**src/rtl/ps2_cond_pkg.sv**
```systemverilog
// Shared constants and helpers for the PS/2 multi-line conditioner.
// The reload helper clamps the debounce exponent before forming the power of two.
package ps2_cond_pkg;

  localparam logic PS2_IDLE_LEVEL = 1'b1;
  localparam int   DEB_EXP_W      = 5;

  function automatic logic [31:0] deb_reload(input logic [DEB_EXP_W-1:0] exp_val,
                                             input int                   max_exp);
    logic [DEB_EXP_W-1:0] e;
    e = (int'(exp_val) > max_exp) ? DEB_EXP_W'(max_exp) : exp_val;
    return 32'd1 << e;
  endfunction

endpackage

```
**src/rtl/ps2_multi_line_conditioner_line.sv**
```systemverilog
// One conditioned line: synchroniser, bypass mux, debounce counter, registered
// output with edge strobes and a saturating glitch counter.
module ps2_line_debounce
  import ps2_cond_pkg::*;
#(
  parameter int SYNC_STAGES = 2,
  parameter int CNT_W       = 16,
  parameter int GLITCH_W    = 8
) (
  input  logic                clk,
  input  logic                rst,
  input  logic                line_i,
  input  logic                sync_en_i,
  input  logic [CNT_W-1:0]    reload_i,
  input  logic                reload_now_i,
  input  logic                glitch_clr_i,
  output logic                line_o,
  output logic                rise_o,
  output logic                fall_o,
  output logic [GLITCH_W-1:0] glitch_cnt_o
);

  localparam logic [CNT_W-1:0] CNT_ONE = CNT_W'(1);

  logic [SYNC_STAGES-1:0] sync_q;
  logic                   raw;
  logic [CNT_W-1:0]       cnt_q, cnt_d;
  logic                   out_q, out_d;
  logic                   rise_q, rise_d;
  logic                   fall_q, fall_d;
  logic [GLITCH_W-1:0]    glitch_q, glitch_d;

  assign raw = sync_en_i ? sync_q[SYNC_STAGES-1] : line_i;

  // A return to the settled level before expiry counts as a glitch; a reload
  // caused by a debounce-time change does not.
  always_comb begin
    cnt_d    = cnt_q;
    out_d    = out_q;
    rise_d   = 1'b0;
    fall_d   = 1'b0;
    glitch_d = glitch_q;
    if (reload_now_i) begin
      cnt_d = reload_i;
    end else if (raw == out_q) begin
      cnt_d = reload_i;
      if (cnt_q != reload_i && glitch_q != '1) glitch_d = glitch_q + 1'b1;
    end else if (cnt_q == CNT_ONE) begin
      out_d  = raw;
      cnt_d  = reload_i;
      rise_d = raw;
      fall_d = ~raw;
    end else begin
      cnt_d = cnt_q - 1'b1;
    end
    if (glitch_clr_i) glitch_d = '0;
  end

  always_ff @(posedge clk or posedge rst) begin
    if (rst) begin
      sync_q   <= {SYNC_STAGES{PS2_IDLE_LEVEL}};
      cnt_q    <= CNT_ONE;
      out_q    <= PS2_IDLE_LEVEL;
      rise_q   <= 1'b0;
      fall_q   <= 1'b0;
      glitch_q <= '0;
    end else begin
      sync_q   <= {sync_q[SYNC_STAGES-2:0], line_i};
      cnt_q    <= cnt_d;
      out_q    <= out_d;
      rise_q   <= rise_d;
      fall_q   <= fall_d;
      glitch_q <= glitch_d;
    end
  end

  assign line_o       = out_q;
  assign rise_o       = rise_q;
  assign fall_o       = fall_q;
  assign glitch_cnt_o = glitch_q;

endmodule

```
**src/rtl/ps2_multi_line_conditioner.sv**
```systemverilog
// Conditions N open-drain PS/2 lines into the clk domain; shares one debounce
// reload value and debounce-time change detection across all lines.
module ps2_multi_line_conditioner
  import ps2_cond_pkg::*;
#(
  parameter int N_LINES     = 2,
  parameter int SYNC_STAGES = 2,
  parameter int DEB_MAX     = 15,
  parameter int GLITCH_W    = 8
) (
  input  logic                        clk,
  input  logic                        rst,
  input  logic [N_LINES-1:0]          lines_in,
  input  logic                        sync_en,
  input  logic [DEB_EXP_W-1:0]        deb_time,
  input  logic                        glitch_clr,
  output logic [N_LINES-1:0]          lines_out,
  output logic [N_LINES-1:0]          rise,
  output logic [N_LINES-1:0]          fall,
  output logic [N_LINES*GLITCH_W-1:0] glitch_cnt
);

  localparam int CNT_W = DEB_MAX + 1;

  logic [DEB_EXP_W-1:0] deb_time_q;
  logic [CNT_W-1:0]     reload;
  logic                 reload_now;

  assign reload     = CNT_W'(deb_reload(deb_time, DEB_MAX));
  assign reload_now = (deb_time_q != deb_time);

  always_ff @(posedge clk or posedge rst) begin
    if (rst) deb_time_q <= '0;
    else     deb_time_q <= deb_time;
  end

  for (genvar i = 0; i < N_LINES; i++) begin : g_line
    ps2_line_debounce #(
      .SYNC_STAGES(SYNC_STAGES),
      .CNT_W      (CNT_W),
      .GLITCH_W   (GLITCH_W)
    ) u_line (
      .clk         (clk),
      .rst         (rst),
      .line_i      (lines_in[i]),
      .sync_en_i   (sync_en),
      .reload_i    (reload),
      .reload_now_i(reload_now),
      .glitch_clr_i(glitch_clr),
      .line_o      (lines_out[i]),
      .rise_o      (rise[i]),
      .fall_o      (fall[i]),
      .glitch_cnt_o(glitch_cnt[i*GLITCH_W +: GLITCH_W])
    );
  end

endmodule

```
**config.mk**
```make
export PLATFORM = ihp-sg13g2
export DESIGN_NAME = ps2_multi_line_conditioner
export DESIGN_NICKNAME = d
export VERILOG_FILES = /design/src/rtl/ps2_cond_pkg.sv /design/src/rtl/ps2_multi_line_conditioner_line.sv /design/src/rtl/ps2_multi_line_conditioner.sv
export SDC_FILE = /design/constraint.sdc
export NUM_CORES = 1
export LEC_CHECK = 0
export BUFFER_PORTS_ARGS = -buffer_cell sg13g2_buf_2
export CORE_MARGIN = 20
export CORE_UTILIZATION = 65
export CTS_BUF_LIST = sg13g2_buf_16
export DETAILED_ROUTE_END_ITERATION = 12
export PLACE_DENSITY = 0.95
export REMOVE_ABC_BUFFERS = 1
export SYNTH_ARGS = -nofsm -noshare
export SYNTH_HDL_FRONTEND = slang
export SYNTH_SLANG_ARGS = --single-unit
```
**constraint.sdc**
```tcl
create_clock -name clk -period 3.4 [get_ports clk]
set_clock_uncertainty 0.15 [all_clocks]
set_input_delay 0.51 -clock clk [delete_from_list [all_inputs] [get_ports clk]]
set_output_delay 0.51 -clock clk [all_outputs]
set_load 0.005 [all_outputs]
```
==> impl_metrics.env <==
export IMPL_status="finished, violations left"
export IMPL_violations="fanout limit"
export IMPL_fp_dieH_microns=144
export IMPL_arrival_ps=2230
export IMPL_gr_usage_metal4_pct=0.877
export IMPL_globalRoutemetal2Util_pct=24.0
export IMPL_totalNegativeSetupSlack_ps=0
export IMPL_cp_start_kind="primary input"
export IMPL_swShare_pct=17.2
export IMPL_leakage_nw=207
export IMPL_final_max_slew_viol_count=0
export IMPL_intPower_mw=1.81
export IMPL_min_to="g_line[1].u_line.sync_q[1]"
export IMPL_ys_seq_area_share_pct=43.5
export IMPL_critPathRequiredTime_ps=3310
export IMPL_cts_tree="built"
export IMPL_layout_common_cells="63 x dfrbpq_1, 47 x o21ai_1, 41 x nand2_1"
export IMPL_utilization_pct=77.5
export IMPL_r2r_slack_ps=1440
export IMPL_grt_pass1_vias=3342
export IMPL_core_sq_mm=0.0102
export IMPL_fin_nets=501
export IMPL_drt_wirelength_per_cell_microns=28.1
export IMPL_synth_distinct_cells=36
export IMPL_antenna_cells=0
export IMPL_top_usage_layer="Metal2"
export IMPL_holdCritStartpoint="g_line[1].u_line.sync_q[0]"
export IMPL_power_density_mw_per_mm2=275
export IMPL_fmaxAchievable_ghz=0.431
export IMPL_grt_util_metal3_pct=12.9
export IMPL_vias=3536
export IMPL_maxCapViolations=0
export IMPL_remaining_drc_errors=0
export IMPL_fin_crit_sh_pct=68.2
export IMPL_r2r_cells=8
export IMPL_syn_area_sq_mm=0.00710
export IMPL_yosysWarnings=1
export IMPL_cts_sinks=63
export IMPL_rows=26
export IMPL_metal2Wirelength_mm=6.93
export IMPL_grt_max_degree=17
export IMPL_grt_pass1_wl_mm=21.5
export IMPL_place_congestion=0.532
export IMPL_cts_root_buffer="buf_16"
export IMPL_drtPass1Iterations=5
export IMPL_final_common_cell="dfrbpq_1"
export IMPL_chipWidth_microns=144
export IMPL_rsz0062_at_grt="no"
export IMPL_clockBufferDepth=2
export IMPL_final_setup_viol_count=0
export IMPL_initial_core_util_pct=69.3
export IMPL_power_frac_clock_pct=44.8
export IMPL_fin_area_sq_mm=0.00794
export IMPL_vdd_drop_max_uv=4280
export IMPL_ys_flop_type="dfrbpq_1"
export IMPL_cp_end_kind="register"
export IMPL_ys_ff_latch=63
export IMPL_syn_inst=448
export IMPL_clk_latency_ps=210
export IMPL_timing_rr_end="g_line[0].u_line.cnt_q[13]"
export IMPL_holdCritPathClass="reg -> reg"
export IMPL_antenna_found_initial=0
export IMPL_io_buffer_count=32
export IMPL_gr_total_overflow=0
export IMPL_worst_pin_slew_ps=368
export IMPL_drive_above_1_share_pct=13.3
export IMPL_cts_resized=0
export IMPL_numCtsBuffers=17
export IMPL_ant_nets=0
export IMPL_max_slew_margin_pct=85.3
export IMPL_drv_fanout=1
export IMPL_grt_usage_pct=9.06
export IMPL_die_area_sq_mm=0.0209
export IMPL_fillers=397
export IMPL_drtIter0Drc=391
export IMPL_min_path_cells=0
export IMPL_fin_crit_ps=2320
export IMPL_switchingPower_uw=376
export IMPL_htreeDepth=4
export IMPL_multi_input_area_sq_mm=0.00350
export IMPL_crit_type="in -> reg"
export IMPL_avgSynthCellArea_sq_um=15.8
export IMPL_wl_metal4_mm=1.30
export IMPL_wl_metal3_mm=5.53
export IMPL_drt_total_wl_mm=13.8
export IMPL_io_pins=33
export IMPL_r2r_start="g_line[0].u_line.cnt_q[8]"
export IMPL_power_mw=2.18
export IMPL_crit_fanout=8
export IMPL_ctsHoldBuffers=0
export IMPL_hold_viol=0
export IMPL_sequentialPowerShare_pct=47.2
export IMPL_postPlaceCellArea_sq_mm=0.00716
export IMPL_via_per_inst=7.23
export IMPL_tap_cells=0
export IMPL_postCtsSetupBuffers=0
export IMPL_regArea_sq_mm=0.00309
export IMPL_combPwrFrac_pct=8.0
export IMPL_hpwlAfterDp_mm=9.91
export IMPL_area_growth_pct=11.9
export IMPL_clk_pin_slew_ps=20
==> kinds of logic (layout without fill, tap and decap cells) <==
| group | count (synthesis) | in the layout | share of synthesized area [%] |
|---|---|---|---|
| XOR/XNOR | 56 | 56 | 11.5 |
| buffers and inverters | 52 | 93 | 7.13 |
| AND/OR/NAND/NOR | 201 | 201 | 27.2 |
| AO/OA/AOI/OAI | 70 | 70 | 9.20 |
| multiplexers | 6 | 6 | 1.53 |
| flip-flops | 63 | 63 | 43.5 |
==> cells in the mapped netlist, types with 14 or more instances <==
cell type	count	area share (%)
and2_1	14	1.8
nor2b_1	15	1.9
inv_1	17	1.3
a21oi_1	17	2.2
buf_1	17	1.7
dfrbpq_1	63	43
xor2_1	20	4.1
nor2_1	18	1.8
nand3_1	17	2.2
nor3_1	17	2.2
o21ai_1	47	6.0
nand2_1	41	4.2
xnor2_1	36	7.4
==> power by group through the flow <==
stage          logic [mW]  clock network (mW)  registers, mW
2_1_floorplan       0.123                   0           1.04
4_1_cts             0.171               0.987           1.03
3_3_place_gp        0.159                   0           1.04
3_5_place_dp        0.167                   0           1.04
5_1_grt             0.189                1.02           1.03
6_report            0.174               0.978           1.03
==> flip-flops by register name, summed over array words and instances, names as in the netlist <==
name                        flops
g_line.u_line.cnt_q            32
g_line.u_line.glitch_cnt_o     16
deb_time_q                      5
g_line.u_line.sync_q            4
g_line.u_line.fall_o            2
g_line.u_line.line_o            2
g_line.u_line.rise_o            2
==> stage by stage <==
stage	hold slack, ps	instances	worst slack, ps
floorplan	33.6	413	1400
global placement	35.8	471	1100
detailed placement	37.2	471	1020
CTS	54.6	489	1160
global route	56.0	489	1010
finish	46.5	489	1080
==> layer usage <==
layer | up-vias | part of all wire, %
Metal1 | 1649 | -
Metal2 | 1666 | 50
Metal3 | 219 | 40
Metal4 | 2 | 9.4
Metal5 | - | 0.022
==> worst max path at each step <==
stage          cells after the start  slack (ps)                                to        start
5_1_grt                           10        1010  g_line[0].u_line.glitch_cnt_o[1]  deb_time[2]
4_1_cts                           10        1160  g_line[0].u_line.glitch_cnt_o[1]  deb_time[4]
2_1_floorplan                      7        1400  g_line[0].u_line.glitch_cnt_o[5]  deb_time[4]
3_5_place_dp                      10        1020  g_line[0].u_line.glitch_cnt_o[2]  deb_time[4]
3_3_place_gp                      10        1100  g_line[0].u_line.glitch_cnt_o[2]  deb_time[4]
6_report                          10        1080  g_line[0].u_line.glitch_cnt_o[1]  deb_time[4]
==> worst max-delay path, cell delays in order <==
cell and delay (ps):
buf_2 70, buf_1 130, nand2b_2 180, nor3_1 240, xnor2_1 150, nand4_1 160
nor4_2 300, buf_1 230, o21ai_1 120, a21oi_1 130
==> final cells by class <==
| cell class | instances | share of cell area (%) |
|---|---|---|
| Multi-Input combinational cell | 333 | 44.1 |
| Timing Repair Buffer | 58 | 6.03 |
| Inverter | 17 | 1.17 |
| Sequential cell | 63 | 38.9 |
| Clock inverter | 1 | 0.0686 |
| Clock buffer | 17 | 9.71 |
No activity file was read; power rests on OpenSTA's default activity.
